--- src/rtl/trail_uip_walker_pkg.sv ---
// Shared types for the 1-UIP trail walker: FSM states, the decision-reason
// marker, and the layout of one trail read-port entry.
package trail_uip_walker_pkg;

  localparam logic [15:0] REASON_NONE = 16'hFFFF;

  typedef enum logic [1:0] {
    S_IDLE       = 2'd0,
    S_WAIT_MARKS = 2'd1,
    S_SCAN       = 2'd2,
    S_EMIT       = 2'd3
  } walker_state_t;

  typedef struct packed {
    logic [31:0] var_id;
    logic        value;
    logic [15:0] level;
    logic [15:0] reason;
  } trail_rd_entry_t;

endpackage

--- src/rtl/trail_uip_walker_if.sv ---
// Bundle of the walker's control, marking, trail read-port and emit signals.
// master = analyzer/trail side, slave = walker.
interface trail_uip_walker_if;
  logic        start;
  logic [15:0] conflict_level;
  logic [15:0] trail_height;
  logic        abort;
  logic        mark_valid;
  logic [31:0] mark_var;
  logic [15:0] mark_level;
  logic        marks_done;
  logic [15:0] trail_read_idx;
  logic [31:0] trail_read_var;
  logic        trail_read_value;
  logic [15:0] trail_read_level;
  logic [15:0] trail_read_reason;
  logic        out_valid;
  logic        out_ready;
  logic [31:0] out_var;
  logic        out_value;
  logic [15:0] out_reason;
  logic [15:0] out_idx;
  logic        out_is_uip;
  logic        busy;
  logic        done;
  logic        error;

  modport master (
    output start, conflict_level, trail_height, abort,
    output mark_valid, mark_var, mark_level, marks_done,
    input  trail_read_idx,
    output trail_read_var, trail_read_value, trail_read_level, trail_read_reason,
    input  out_valid,
    output out_ready,
    input  out_var, out_value, out_reason, out_idx, out_is_uip,
    input  busy, done, error
  );

  modport slave (
    input  start, conflict_level, trail_height, abort,
    input  mark_valid, mark_var, mark_level, marks_done,
    output trail_read_idx,
    input  trail_read_var, trail_read_value, trail_read_level, trail_read_reason,
    output out_valid,
    input  out_ready,
    output out_var, out_value, out_reason, out_idx, out_is_uip,
    output busy, done, error
  );
endinterface

--- src/rtl/trail_uip_walker_seen_bitvec.sv ---
// Per-variable seen flags: synchronous set of one bit, synchronous clear of
// all bits, and two independent combinational test ports.
module seen_bitvec #(
  parameter  int unsigned N  = 256,
  localparam int unsigned AW = (N > 1) ? $clog2(N) : 1
) (
  input  logic          clk,
  input  logic          rst,
  input  logic          i_clear,
  input  logic          i_set,
  input  logic [AW-1:0] i_set_idx,
  input  logic [AW-1:0] i_test_a_idx,
  input  logic [AW-1:0] i_test_b_idx,
  output logic          o_test_a,
  output logic          o_test_b
);
  logic [N-1:0] r_bits;

  // Clear-all wins over a same-cycle set.
  always_ff @(posedge clk or posedge rst) begin
    if (rst)          r_bits <= '0;
    else if (i_clear) r_bits <= '0;
    else if (i_set)   r_bits[i_set_idx] <= 1'b1;
  end

  assign o_test_a = r_bits[i_test_a_idx];
  assign o_test_b = r_bits[i_test_b_idx];
endmodule

--- src/rtl/trail_uip_walker.sv ---
// Backward trail walker for 1-UIP conflict analysis: tracks marked variables,
// counts pending conflict-level marks, and emits each marked conflict-level
// trail entry newest-first, flagging the first UIP.
module trail_uip_walker
  import trail_uip_walker_pkg::*;
#(
  parameter int unsigned MAX_VARS = 256,
  parameter int unsigned CNT_W    = 16
) (
  input logic               clk,
  input logic               reset,
  trail_uip_walker_if.slave bus
);
  localparam int unsigned AW = (MAX_VARS > 1) ? $clog2(MAX_VARS) : 1;

  walker_state_t   r_state;
  logic [CNT_W-1:0] r_cnt;
  logic [15:0]     r_idx;
  logic [15:0]     r_level;
  logic            r_error;
  logic            r_done;
  logic            r_out_valid;
  logic [31:0]     r_out_var;
  logic            r_out_value;
  logic [15:0]     r_out_reason;
  logic [15:0]     r_out_idx;
  logic            r_out_is_uip;

  trail_rd_entry_t  w_rd;
  logic             w_seen_mark;
  logic             w_seen_rd;
  logic             w_mark_in_range;
  logic             w_rd_in_range;
  logic             w_mark_active;
  logic             w_mark_new;
  logic             w_mark_counted;
  logic             w_mark_bad;
  logic             w_accept;
  logic             w_hit;
  logic [CNT_W-1:0] w_cnt_next;
  logic             w_cnt_ovf;
  logic [15:0]      w_rd_idx;

  assign w_rd = '{var_id: bus.trail_read_var, value: bus.trail_read_value,
                  level: bus.trail_read_level, reason: bus.trail_read_reason};

  assign w_mark_in_range = bus.mark_var < 32'(MAX_VARS);
  assign w_rd_in_range   = w_rd.var_id  < 32'(MAX_VARS);
  assign w_mark_active   = bus.mark_valid && (r_state != S_IDLE);
  assign w_mark_new      = w_mark_active && w_mark_in_range && !w_seen_mark;
  assign w_mark_counted  = w_mark_new && (bus.mark_level == r_level);
  assign w_mark_bad      = w_mark_active && !w_mark_in_range;
  assign w_accept        = (r_state == S_EMIT) && bus.out_ready;
  // Out-of-range trail variables read as unseen rather than aliasing.
  assign w_hit = (r_state == S_SCAN) && (r_idx != '0) && w_rd_in_range &&
                 w_seen_rd && (w_rd.level == r_level);
  assign w_rd_idx = ((r_state == S_SCAN) && (r_idx != '0)) ? r_idx - 16'd1 : '0;

  seen_bitvec #(.N(MAX_VARS)) u_seen (
    .clk          (clk),
    .rst          (reset),
    .i_clear      (bus.start),
    .i_set        (w_mark_new && !bus.abort),
    .i_set_idx    (bus.mark_var[AW-1:0]),
    .i_test_a_idx (bus.mark_var[AW-1:0]),
    .i_test_b_idx (w_rd.var_id[AW-1:0]),
    .o_test_a     (w_seen_mark),
    .o_test_b     (w_seen_rd)
  );

  // Net pending-mark count: a counted mark and an accepted emit cancel out.
  always_comb begin
    w_cnt_next = r_cnt;
    w_cnt_ovf  = 1'b0;
    if (w_mark_counted && !w_accept) begin
      if (&r_cnt) w_cnt_ovf  = 1'b1;
      else        w_cnt_next = r_cnt + CNT_W'(1);
    end else if (!w_mark_counted && w_accept && (r_cnt != '0)) begin
      w_cnt_next = r_cnt - CNT_W'(1);
    end
  end

  // Walker FSM with registered outputs.
  always_ff @(posedge clk or posedge reset) begin
    if (reset) begin
      r_state      <= S_IDLE;
      r_cnt        <= '0;
      r_idx        <= '0;
      r_level      <= '0;
      r_error      <= 1'b0;
      r_done       <= 1'b0;
      r_out_valid  <= 1'b0;
      r_out_var    <= '0;
      r_out_value  <= 1'b0;
      r_out_reason <= REASON_NONE;
      r_out_idx    <= '0;
      r_out_is_uip <= 1'b0;
    end else begin
      r_done <= 1'b0;
      if (bus.start) begin
        r_state     <= S_WAIT_MARKS;
        r_cnt       <= '0;
        r_idx       <= bus.trail_height;
        r_level     <= bus.conflict_level;
        r_error     <= 1'b0;
        r_out_valid <= 1'b0;
      end else if (bus.abort) begin
        r_state     <= S_IDLE;
        r_out_valid <= 1'b0;
      end else begin
        if (r_state != S_IDLE) begin
          r_cnt <= w_cnt_next;
          if (w_cnt_ovf || w_mark_bad) r_error <= 1'b1;
        end
        case (r_state)
          S_IDLE: ;
          S_WAIT_MARKS: begin
            if (bus.marks_done) begin
              if (w_cnt_next == '0) begin
                r_error <= 1'b1;
                r_state <= S_IDLE;
              end else begin
                r_state <= S_SCAN;
              end
            end
          end
          S_SCAN: begin
            if (r_idx == '0) begin
              r_error <= 1'b1;
              r_state <= S_IDLE;
            end else begin
              r_idx <= r_idx - 16'd1;
              if (w_hit) begin
                r_out_valid  <= 1'b1;
                r_out_var    <= w_rd.var_id;
                r_out_value  <= w_rd.value;
                r_out_reason <= w_rd.reason;
                r_out_idx    <= w_rd_idx;
                r_out_is_uip <= (w_cnt_next == CNT_W'(1));
                r_state      <= S_EMIT;
              end
            end
          end
          S_EMIT: begin
            // A conflict-level mark arriving while an entry is pending means
            // more work remains, so that entry can no longer be the UIP.
            if (w_accept) begin
              r_out_valid <= 1'b0;
              if (r_out_is_uip && !w_mark_counted) begin
                r_done  <= 1'b1;
                r_state <= S_IDLE;
              end else begin
                r_state <= S_WAIT_MARKS;
              end
            end else if (w_mark_counted) begin
              r_out_is_uip <= 1'b0;
            end
          end
          default: r_state <= S_IDLE;
        endcase
      end
    end
  end

  assign bus.trail_read_idx = w_rd_idx;
  assign bus.out_valid      = r_out_valid;
  assign bus.out_var        = r_out_var;
  assign bus.out_value      = r_out_value;
  assign bus.out_reason     = r_out_reason;
  assign bus.out_idx        = r_out_idx;
  assign bus.out_is_uip     = r_out_is_uip;
  assign bus.busy           = (r_state != S_IDLE);
  assign bus.done           = r_done;
  assign bus.error          = r_error;
endmodule
--- src/flat_wrapper.sv ---
// flat-port wrapper written by rule: the top's interface ports become plain ports
module trail_uip_walker_flat import trail_uip_walker_pkg::*;
#(
  parameter int unsigned MAX_VARS = 256,
  parameter int unsigned CNT_W    = 16
)
  (clk, reset, bus_start, bus_conflict_level, bus_trail_height, bus_abort, bus_mark_valid, bus_mark_var, bus_mark_level, bus_marks_done, bus_trail_read_idx, bus_trail_read_var, bus_trail_read_value, bus_trail_read_level, bus_trail_read_reason, bus_out_valid, bus_out_ready, bus_out_var, bus_out_value, bus_out_reason, bus_out_idx, bus_out_is_uip, bus_busy, bus_done, bus_error);
  trail_uip_walker_if bus_i ();
  input logic clk;
  input logic reset;
  input wire logic [$bits(bus_i.start)-1:0] bus_start;
  input wire logic [$bits(bus_i.conflict_level)-1:0] bus_conflict_level;
  input wire logic [$bits(bus_i.trail_height)-1:0] bus_trail_height;
  input wire logic [$bits(bus_i.abort)-1:0] bus_abort;
  input wire logic [$bits(bus_i.mark_valid)-1:0] bus_mark_valid;
  input wire logic [$bits(bus_i.mark_var)-1:0] bus_mark_var;
  input wire logic [$bits(bus_i.mark_level)-1:0] bus_mark_level;
  input wire logic [$bits(bus_i.marks_done)-1:0] bus_marks_done;
  output wire logic [$bits(bus_i.trail_read_idx)-1:0] bus_trail_read_idx;
  input wire logic [$bits(bus_i.trail_read_var)-1:0] bus_trail_read_var;
  input wire logic [$bits(bus_i.trail_read_value)-1:0] bus_trail_read_value;
  input wire logic [$bits(bus_i.trail_read_level)-1:0] bus_trail_read_level;
  input wire logic [$bits(bus_i.trail_read_reason)-1:0] bus_trail_read_reason;
  output wire logic [$bits(bus_i.out_valid)-1:0] bus_out_valid;
  input wire logic [$bits(bus_i.out_ready)-1:0] bus_out_ready;
  output wire logic [$bits(bus_i.out_var)-1:0] bus_out_var;
  output wire logic [$bits(bus_i.out_value)-1:0] bus_out_value;
  output wire logic [$bits(bus_i.out_reason)-1:0] bus_out_reason;
  output wire logic [$bits(bus_i.out_idx)-1:0] bus_out_idx;
  output wire logic [$bits(bus_i.out_is_uip)-1:0] bus_out_is_uip;
  output wire logic [$bits(bus_i.busy)-1:0] bus_busy;
  output wire logic [$bits(bus_i.done)-1:0] bus_done;
  output wire logic [$bits(bus_i.error)-1:0] bus_error;
  assign bus_i.start = bus_start;
  assign bus_i.conflict_level = bus_conflict_level;
  assign bus_i.trail_height = bus_trail_height;
  assign bus_i.abort = bus_abort;
  assign bus_i.mark_valid = bus_mark_valid;
  assign bus_i.mark_var = bus_mark_var;
  assign bus_i.mark_level = bus_mark_level;
  assign bus_i.marks_done = bus_marks_done;
  assign bus_trail_read_idx = bus_i.trail_read_idx;
  assign bus_i.trail_read_var = bus_trail_read_var;
  assign bus_i.trail_read_value = bus_trail_read_value;
  assign bus_i.trail_read_level = bus_trail_read_level;
  assign bus_i.trail_read_reason = bus_trail_read_reason;
  assign bus_out_valid = bus_i.out_valid;
  assign bus_i.out_ready = bus_out_ready;
  assign bus_out_var = bus_i.out_var;
  assign bus_out_value = bus_i.out_value;
  assign bus_out_reason = bus_i.out_reason;
  assign bus_out_idx = bus_i.out_idx;
  assign bus_out_is_uip = bus_i.out_is_uip;
  assign bus_busy = bus_i.busy;
  assign bus_done = bus_i.done;
  assign bus_error = bus_i.error;
  trail_uip_walker #(.MAX_VARS(MAX_VARS), .CNT_W(CNT_W)) u_core (.clk(clk), .reset(reset), .bus(bus_i));
endmodule
--- config.mk ---
export PLATFORM = asap7
export DESIGN_NAME = trail_uip_walker_flat
export DESIGN_NICKNAME = d
export VERILOG_FILES = /design/src/rtl/trail_uip_walker_pkg.sv /design/src/rtl/trail_uip_walker_if.sv /design/src/rtl/trail_uip_walker_seen_bitvec.sv /design/src/rtl/trail_uip_walker.sv /design/src/flat_wrapper.sv
export SDC_FILE = /design/constraint.sdc
export NUM_CORES = 1
export LEC_CHECK = 0
export ABC_AREA = 0
export BUFFER_PORTS_ARGS = -buffer_cell BUFx2_ASAP7_75t_R
export CAP_MARGIN = 20
export CELL_PAD_IN_SITES_DETAIL_PLACEMENT = 1
export CELL_PAD_IN_SITES_GLOBAL_PLACEMENT = 1
export CORE_MARGIN = 2.5
export CORE_UTILIZATION = 53
export CORNER = TC
export DETAILED_ROUTE_END_ITERATION = 6
export GPL_TIMING_DRIVEN = 0
export PLACE_DENSITY_LB_ADDON = 0.1
export REMOVE_ABC_BUFFERS = 1
export SLEW_MARGIN = 40
export SYNTH_ARGS = -nofsm -noshare
export SYNTH_HDL_FRONTEND = slang
export SYNTH_HIERARCHICAL = 1
export SYNTH_MINIMUM_KEEP_SIZE = 0
export SYNTH_SLANG_ARGS = --single-unit
--- constraint.sdc ---
# times in ps, capacitances in fF
create_clock -name clk -period 1240 [get_ports clk]
set_input_delay 62 -clock clk [delete_from_list [all_inputs] [get_ports clk]]
set_output_delay 62 -clock clk [all_outputs]
set_load 2 [all_outputs]
# == Yosys cells after proc, flatten, opt, wreduce, memory -nomap -nowiden ==
# Index checks and enable logic that the tools add are counted.
# classes
n_eq_ne,17
addsub,3
reduce_logical,40
mux,54
n_lt_le_gt_ge,5
bitwise,4
# op_table
cell,n
two-way mux 256 bit,2
bitwise OR 256 bit,1
two-way mux 16 bit,11
"< comparator 32 x 9 -> 1 bit, second input constant",2
equality test 16 bit,2
logical NOT 16 bit,2
nonzero test 16 bit,2
"subtractor 16 x 1 -> 16 bit, second input constant",2
two-way mux 1 bit,27
"< comparator 8 x 9 -> 1 bit, second input constant",2
"adder 16 x 1 -> 16 bit, second input constant",1
binary-select mux 1 bit (select 8 bit),2
"equality test 16 x 1 -> 1 bit, second input constant",1
logical AND 1 bit,16
AND reduction 16 bit,1
two-way mux 2 bit,7
nonzero test 2 bit,5
demux 1 bit (select 8 bit),1
"greater-or-equal comparator 8 x 1 -> 1 bit, second input constant",1
"inequality test 2 bit, second input constant",4
"inequality test 4 x 3 -> 1 bit, second input constant",2
"inequality test 4 bit, second input constant",2
AND reduction 4 bit,2
AND reduction 7 bit,1
other kinds (14),24
# totals
out_inout_bits,86
input_bits,152
ff_bits,375
word_cells,136

# == Logic depth before layout (Yosys ltp) ==
# Gate-level depths: netlist of the first run.
# depth
word_depth,16
ltp_mapped,20
depth_no_buf,17

# == By module ==
# Netlist of the first run, hierarchy kept.
# by_module_without_submodules
module,instances,area_per_inst_um2,cells_per_inst,seq_area_each_um2
seen_bitvec,1,242.553,1836,97.044
trail_uip_walker,1,104.801,752,45.111

# == Least setup slack after synthesis of the first run ==
# OpenSTA, ideal clock, no wires.
# synth_timing
path_kind,input-to-reg
from,input bus_mark_var[0]
to,"register u_core.r_out_is_uip, in the netlist u_core/bus.out_is_uip"
setup_slack_ps,572.4
path_stages,19
t_required_ps,1221.2
setup_ps,18.8
path_buffers,3
t_arrival_ps,648.8
cell_sequence,BUFx6f > BUFx3 > OA211x2 > OA33x2 > OA211x2 > OR3x1 > OA211x2 > OR4x1 > INVx1 > NAND3x1 > OR4x1 > OR3x1 > BUFx3 > AOI21x1 > OA31x2 > AND5x1 > AND5x2 > AND5x1 > AO21x2
# synth_between
elab_chain_cells,14
elab_cells_between_ends,19
classes_between,order compare (1); eq/ne (2); mux (7); reduce/logical (9)
# synth_rtl
element,line,source
start: declaration,flat_wrapper.sv:16,input wire logic [$bits(bus_i.mark_var)-1:0] bus_mark_var;
binary-select mux 1 bit (select 8 bit) (*),trail_uip_walker_seen_bitvec.sv:26,assign o_test_a = r_bits[i_test_a_idx];
two-way mux 1 bit (implied by the code) (*),trail_uip_walker_seen_bitvec.sv:26,
net u_core.w_seen_mark,trail_uip_walker.sv:30,logic w_seen_mark;
logical NOT 1 bit (*),trail_uip_walker.sv:50,assign w_mark_new = w_mark_active && w_mark_in_range && !w_seen_mark;
logical AND 1 bit (*),trail_uip_walker.sv:50,
logical AND 1 bit (*),trail_uip_walker.sv:51,assign w_mark_counted = w_mark_new && (bus.mark_level == r_level);
logical NOT 1 bit,trail_uip_walker.sv:78,end else if (!w_mark_counted && w_accept && (r_cnt != '0)) begin
logical AND 1 bit (2 in series),trail_uip_walker.sv:78,
two-way mux 16 bit,trail_uip_walker.sv:78,
two-way mux 16 bit,trail_uip_walker.sv:75,if (w_mark_counted && !w_accept) begin
equality test 16 x 1 -> 1 bit,trail_uip_walker.sv:139,r_out_is_uip <= (w_cnt_next == CNT_W'(1));
two-way mux 1 bit,trail_uip_walker.sv:133,if (w_hit) begin
two-way mux 1 bit,trail_uip_walker.sv:128,if (r_idx == '0) begin
case mux 1 bit (2 select lines),trail_uip_walker.sv:115,case (r_state)
end signal: assignment,trail_uip_walker.sv:139,
end: declaration,trail_uip_walker.sv:27,logic r_out_is_uip;
# The timed path passes the listed nets; every way through them passes the cells marked *. The select of a mux whose other input is x is not followed.
# A chain may end at the register's enable or synchronous reset.

# == Worst setup path after layout of the first run ==
# layout_timing
from,input bus_trail_read_var[1]
to,"register u_core.r_out_var[4], in the netlist u_core/bus.out_var[4]"
# layout_between
elab_chain_cells,5
elab_cells_between_ends,7
classes_between,order compare (1); mux (2); reduce/logical (4)
# layout_rtl
element,line,source
start: declaration,flat_wrapper.sv:20,input wire logic [$bits(bus_i.trail_read_var)-1:0] bus_trail_read_var;
binary-select mux 1 bit (select 8 bit),trail_uip_walker_seen_bitvec.sv:27,assign o_test_b = r_bits[i_test_b_idx];
two-way mux 1 bit (implied by the code),trail_uip_walker_seen_bitvec.sv:27,
net u_core.w_seen_rd,trail_uip_walker.sv:31,logic w_seen_rd;
logical AND 1 bit,trail_uip_walker.sv:55,assign w_hit = (r_state == S_SCAN) && (r_idx != '0) && w_rd_in_range &&
logical AND 1 bit,trail_uip_walker.sv:56,w_seen_rd && (w_rd.level == r_level);
AND reduction 5 bit (no source line),-,
end signal: assignment,trail_uip_walker.sv:135,r_out_var <= w_rd.var_id;
end: declaration,trail_uip_walker.sv:23,logic [31:0] r_out_var;
# The timed path passes the listed nets, and every way through them passes these cells. The select of a mux whose other input is x is not followed.

==> results by group, run 1 <==
Outcome
  • Status: finished, final reports clean

Critical path
  • Critical Path AT: 964 ps
  • Critical path launch point type: primary input
  • Crit Path Category: primary input to register
  • Worst reg-to-reg path cell count: 15
  • Crit. End Element: register
  • Critical path data required time: 1312 ps
  • Worst-path fanout max: 36

Finish
  • Finished Core Util: 0.622
  • Final Instance Area: 403 um^2
  • Multi-input gate area: 179 um^2
  • Commonest cells after routing, fill and taps aside: OA21x2, DFFASRHQNx1, TIEHIx1
  • Antenna cell count: 0
  • Layout Nets: 3311
  • Leading cell type in the layout, fill and taps excluded: OA21x2
  • Share of layout cells above drive strength 1: 0.379
  • Area growth, synth to finish: 16.1%
  • Seq. cell area: 142 um^2
  • Fill cell count: 4840
  • Post-Layout Cell Count: 3410

Synth
  • Count of cell types in the netlist: 46
  • Ys async rst share: 1.00
  • Top FF cell, synth: DFFASRHQNx1
  • Simple-gate share of the synthesized area: 0.232
  • Adder-cell area share of the yosys netlist: 0
  • Largest family of logic cells by synthesized area: compound AO/OA/AOI/OAI gates
  • Sequential fraction of the synthesis area: 0.409
  • Synthesis-stage register bit count: 375
  • Yosys warns: 34
  • Compound-Gate Fraction of Synth Area: 0.265
  • Post-synthesis xor/xnor area fraction: 0.0171
  • Average size of a mapped cell: 0.134 um^2
  • Synthesized area: 347 um^2
  • Cells after Synth: 2588

Timing
  • Relative slew slack: 0.414
  • Worst Slack Setup Final: 348 ps
  • RSZ-0062 raised after global routing: false
  • Measured slew at the worst slew-check pin: 187 ps
  • Clock period minus worst slack: 892 ps
  • Max Fclk: 1.12 GHz
  • Period utilization: 0.719
  • Slew Limit Fails: 0
  • Final Skew: 11.4 ps
  • Final setup violating endpoints: 0
  • Worst hold slack: 4.80 ps
  • Final hold vios: 0

Drt
  • Avg WL per Cell: 3.09 um
  • Vias: 27700
  • Post-DRT Antenna Nets: 0
  • Initial DRC count: 721
  • Initial DRT Pass Iterations: 6
  • Total Wirelength: 10500 um
  • DRC: 0
  • Via density: 8.11

Hold path
  • Hold Path Cell Cnt: 3
  • Hold WC Path Type: primary input to register

Placed design
  • Pre-CTS setup slack: 281 ps
  • Port-buffer cells: 237
  • DP HPWL: 7030 um
  • Dpl cell area: 388 um^2
  • # placed instances: 3307
  • RePlAce Congestion: 0.565

Floorplan
  • Initial Utilization: 0.536
  • Die area: 936 um^2
  • Die height: 30.6 um
  • Core area: 648 um^2
  • Die width: 30.6 um
  • Io pins: 238
  • Num rows: 94

CTS
  • Clock Pin Slew Worst Setup and Hold Paths: 23 ps
  • Post-CTS setup buffer count: 0
  • Root buffer cell: BUFx8
  • CTS H-tree lvls: 1
  • Post-CTS Hold Buffers: 53
  • Post_cts resized: 0
  • Clock sinks: 375
  • Clock Tree Buf Depth: 3
  • CTS buffer count: 23
  • TritonCTS clock tree: done
  • Insertion delay to the later sink of the worst-skew pair: 97 ps

Power and ir drop
  • Int Power: 421 uW
  • Worst vdd ir: 894 uV
  • Comb pwr share: 0.194
  • PwrDens: 1560 nW/um^2
  • Sw Share: 0.332
  • Power share of the clock group: 0.456
  • Seq pwr share: 0.351
  • Lkg Pwr: 0.329 uW
  • Switching Power: 210 uW

Flow run
  • Max_cap viols: 0

GRT
  • Tot GR Track Use: 0.129
  • Vias in the first global route: 25100
  • First-pass GRT wire length: 15300 um
  • Largest net degree at the start of global routing: 67
  • GRT Residual Overflow: 0
## final timing paths
kind | startpoint | end | slack [ps]
worst max-delay path | bus_trail_read_var[1] | u_core/bus.out_var[4] | 348
worst min-delay path | bus_trail_read_reason[12] | u_core/bus.out_reason[12] | 5
worst max register to register | u_core/u_seen/r_bits[29] | u_core/bus.out_is_uip | 514
worst min register to register | u_core/u_seen/r_bits[247] | u_core/u_seen/r_bits[247] | 67
max in group asynchronous | reset | u_core/u_seen/r_bits[86] | 1046
min in group asynchronous | reset | u_core/u_seen/r_bits[167] | 6
## metal layers
| layer | global-route usage | wire [um] |
|---|---|---|
| M4 | 0.0314 | 1370 |
| M3 | 0.277 | 5310 |
| M5 | 0.0176 | 211 |
| M2 | 0.299 | 3660 |
| M6 | 0 | 0 |
| M7 | 0 | 2 |
## registers in the layout, indices dropped and copies added (netlist names), 2 cells and up
| register | flops |
|---|---|
| u_core/u_seen/r_bits | 256 |
| u_core/bus.out_var | 32 |
| u_core/bus.out_idx | 16 |
| u_core/bus.out_reason | 16 |
| u_core/r_cnt | 16 |
| u_core/r_idx | 16 |
| u_core/r_level | 16 |
| u_core/r_state | 2 |
## power groups by stage
stage / sequential, uW / clock [uW] / combinational (uW)
6_report: 221 / 287 / 122
3_3_place_gp: 227 / 0 / 114
3_5_place_dp: 227 / 0 / 115
4_1_cts: 221 / 287 / 118
5_1_grt: 221 / 298 / 126
2_1_floorplan: 226 / 0 / 63.6
## kinds of logic after synthesis
kind of cell              count (synthesis)
and+or+nand+nor                         895
AOI/OAI and AO/OA                       828
buffers and inverters                   451
DFF                                     375
xor gates and xnor gates                 37
other                                     2
## worst max-delay path, stage by stage
cell	delay [ps]
BUFx2	71
INVx2	108
NOR2x1	64
BUFx6f	35
BUFx6f	23
OA211x2	29
OR4x1	20
AO33x2	34
OA211x2	27
OR4x1	27
INVx1	13
OR4x1	38
OR4x1	42
OR4x1	51
OR3x1	44
BUFx6f	27
BUFx6f	23
BUFx6f	24
BUFx4f	27
BUFx6f	25
BUFx6f	23
BUFx6f	23
BUFx4f	25
NAND2x1	13
OA21x2	23
## cells in the mapped netlist, types with 17 or more instances
cell | count | area share
OR3x1 | 21 | 0.0053
AOI21x1 | 19 | 0.0064
OAI22x1 | 17 | 0.0071
DFFASRHQNx1 | 375 | 0.41
NOR2x1 | 330 | 0.083
OR4x1 | 64 | 0.019
INVx1 | 252 | 0.032
OA21x2 | 403 | 0.12
BUFx3 | 21 | 0.0053
AND3x1 | 34 | 0.0086
NAND2x1 | 311 | 0.078
BUFx2 | 161 | 0.034
AND2x2 | 79 | 0.020
OA211x2 | 210 | 0.071
AO21x1 | 86 | 0.022
OR2x2 | 18 | 0.0045
AO221x1 | 26 | 0.011
XNOR2x2 | 36 | 0.017
## area by class of cell
class	count	share of cell area
multi-input combinational	1760	0.443
sequential	375	0.353
timing repair buffer	368	0.0946
tie	375	0.0407
inverter	256	0.0283
clock buffer	36	0.0224
tap	236	0.0171
clock inverter	4	0.00145
## through the flow
stage,total power [uW],TNS [ps]
5_1_grt,645,0
2_1_floorplan,290,0
4_1_cts,626,0
3_3_place_gp,341,-64351
3_5_place_dp,341,0
6_report,631,0
Power figures use the tool's default switching activity.
==> run 2: changes to the inputs <==
- CORE_UTILIZATION: 53 -> 49
- clock period: 1240 -> 850 ps (I/O delays scaled with it)
==> run 2 against run 1 <==
Sequential share of layout area is 0.64 points lower. Total power grew 48%. Non-clock buffer count grew 92. Count of clock-buffer cells in the layout did not move. Sequential power increased by 46%. Global-route usage fell by 0.81 points. Core utilization down 3.2 points. Critical endpoint is now u_core/bus.out_reason[8].
==> results by group, run 2 (synthesis gave the netlist of run 1 again) <==
Outcome
  • Status: finished, final reports clean

Timing
  • RSZ-0062 raised after global routing: false
  • Final hold vios: 0 (unchanged)
  • Slew Limit Fails: 0 (unchanged)
  • Clock period minus worst slack: 840 ps
  • Period utilization: 0.988
  • Relative slew slack: 0.406 (-0.00844)
  • Final Skew: 11.7 ps (+0.305 ps)
  • Final setup violating endpoints: 0 (unchanged)
  • Measured slew at the worst slew-check pin: 190 ps (+2.70 ps)
  • Max Fclk: 1.19 GHz

Floorplan
  • Initial Utilization: 0.499 (-0.0366)
  • Core area: 696 um^2 (+7.3%)
  • Die width: 31.6 um (+3.3%)
  • Io pins: 238 (unchanged)
  • Die height: 31.6 um (+3.3%)
  • Num rows: 97 (+3.2%)
  • Die area: 1000 um^2 (+6.8%)

Finish
  • Area growth, synth to finish: 18.2%
  • Commonest cells after routing, fill and taps aside: OA21x2, BUFx2, DFFASRHQNx1, TIEHIx1, NOR2x1
  • Share of layout cells above drive strength 1: 0.397 (+0.0175)
  • Largest register FFs: 256 (unchanged)
  • Layout Nets: 3403 (+2.8%)
  • Leading cell type in the layout, fill and taps excluded: OA21x2
  • Final Instance Area: 411 um^2 (+1.9%)
  • Most flop-heavy register: u_core/u_seen/r_bits
  • Post-Layout Cell Count: 3509 (+2.9%)
  • Finished Core Util: 0.590 (-0.0317)
  • Antenna cell count: 0 (unchanged)

Drt
  • DRC: 0 (unchanged)
  • Total Wirelength: 10500 um (-0.30%)
  • Initial DRC count: 782 (+8.5%)
  • Via density: 7.96 (-1.8%)
  • Top layer in use: M6
  • Routed wl M4: 1160 um (-15%)
  • M2 WL: 3890 um (+6.4%)
  • M3 wire len: 5220 um (-1.6%)
  • Post-DRT Antenna Nets: 0 (unchanged)
  • Vias: 27900 (+1.0%)
  • Initial DRT Pass Iterations: 4 (-2)
  • Avg WL per Cell: 3.00 um (-3.1%)

CTS
  • CTS H-tree lvls: 1 (unchanged)
  • Clock Tree Buf Depth: 3 (unchanged)
  • TritonCTS clock tree: done
  • Insertion delay to the later sink of the worst-skew pair: 99 ps (+2 ps)
  • Clock sinks: 375 (unchanged)
  • Post-CTS setup buffer count: 0 (unchanged)
  • Root buffer cell: BUFx8
  • CTS buffer count: 23 (unchanged)
  • Clock Pin Slew Worst Setup and Hold Paths: 15 ps (-7 ps)

Hold path
  • Hold WC Path Type: primary input to register

Critical path
  • Crit Path Category: primary input to register
  • Critical path launch point type: primary input
  • Worst-path fanout max: 36 (unchanged)
  • Top cell by count, worst path: BUFx6f
  • Critical path data required time: 923 ps (-389 ps)
  • CP Buf/Inv Count: 12 (-1)
  • Crit. End Element: register
  • Critical path's largest stage delay: 73 ps (-35 ps)
  • CP cell instances: BUFx2, INVx4, NOR2x1, BUFx6f, BUFx6f, OA211x2, OA33x2, AO21x1, AO32x1, OR4x1, INVx1, OR4x1, OR4x1, OR4x1, OR3x1, BUFx4f, BUFx6f, BUFx6f, BUFx6f, BUFx6f, BUFx4f, BUFx4f, NAND2x1, OA21x2
  • Critical Path AT: 913 ps (-50 ps)
  • Slowest cell on crit path: BUFx2
  • CP top delay family: buffers and inverters

Placed design
  • Port-buffer cells: 237 (unchanged)
  • # placed instances: 3315 (+0.24%)
  • Dpl cell area: 389 um^2 (+0.17%)
  • RePlAce Congestion: 0.570 (+0.85%)
  • DP HPWL: 7070 um (+0.64%)

GRT
  • Vias in the first global route: 25500 (+1.4%)
  • Largest net degree at the start of global routing: 67 (unchanged)
  • GRT Residual Overflow: 0 (unchanged)
  • Tot GR Track Use: 0.121 (-0.00809)
  • First-pass GRT wire length: 15400 um (+0.79%)

Power and ir drop
  • Worst vdd ir: 1580 uV (+77%)
  • Lkg Pwr: 0.337 uW (+2.5%)
  • Total power: 934 uW (+48%)
  • PwrDens: 2270 nW/um^2 (+45%)

Flow run
  • Max_cap viols: 0 (unchanged)
==> run 2: cell type report <==
| type | instances | area [um^2] |
|---|---|---|
| clock buffer | 36 | 9.35 |
| multi-input combinational | 1760 | 179 |
| fill | 5045 | 285 |
| tie | 375 | 16.4 |
| timing repair buffer | 460 | 45.3 |
| clock inverter | 4 | 0.394 |
| inverter | 256 | 11.4 |
| sequential | 375 | 142 |
| tap | 243 | 7.09 |
==> run 2: repair_timing <==
item	in CTS	in global routing
endpoints found under the hold margin	144	0
hold buffers	150	0
setup endpoints to repair	0	16
gates resized for setup	0	2
==> run 2: per-layer routing <==
metal / vias to the layer above / track usage
M3: 1896 / 0.256
M4: 152 / 0.0270
M6: 0 / 0
M1: 9779 / -
M5: 4 / 0.0182
M7: - / 0
M2: 16100 / 0.285
==> run 2: power by group <==
group	internal (uW)	switching, uW
registers	316	6.65
logic	81.1	104
clock network	232	194
==> run 2: worst reg2reg max path: cells and delay by family (launching register included) <==
kind	cells	stage delay [ps]
DFF	1	70
and+or+nand+nor	8	365
AOI/OAI and AO/OA	6	255
buffers and inverters	1	22
==> run 2: stage by stage <==
stage | TNS [ps] | hold slack [ps] | setup slack, ps
final | 0 | 5.76 | 9.81
after global routing | 0 | 0.948 | 1.74
after CTS | 0 | 0.124 | 12.0
after detailed placement | -4261 | 55.3 | -82.6
after global placement | -245142 | 66.1 | -927
after floorplan | -43.0 | 37.1 | -2.86
==> run 2: path summary, 6_finish.rpt <==
check / slack (ps) / depth (start not counted) / end / start
worst max-delay path: 10 / 24 / u_core/bus.out_reason[8] / bus_trail_read_var[1]
worst min-delay path: 6 / 4 / u_core/r_level[3] / bus_conflict_level[3]
worst max register to register: 118 / 15 / u_core/bus.out_is_uip / u_core/u_seen/r_bits[29]
worst min register to register: 67 / 1 / u_core/u_seen/r_bits[245] / u_core/u_seen/r_bits[245]
max in group asynchronous: 686 / 8 / u_core/u_seen/r_bits[206] / reset
min in group asynchronous: 11 / 5 / u_core/u_seen/r_bits[190] / reset
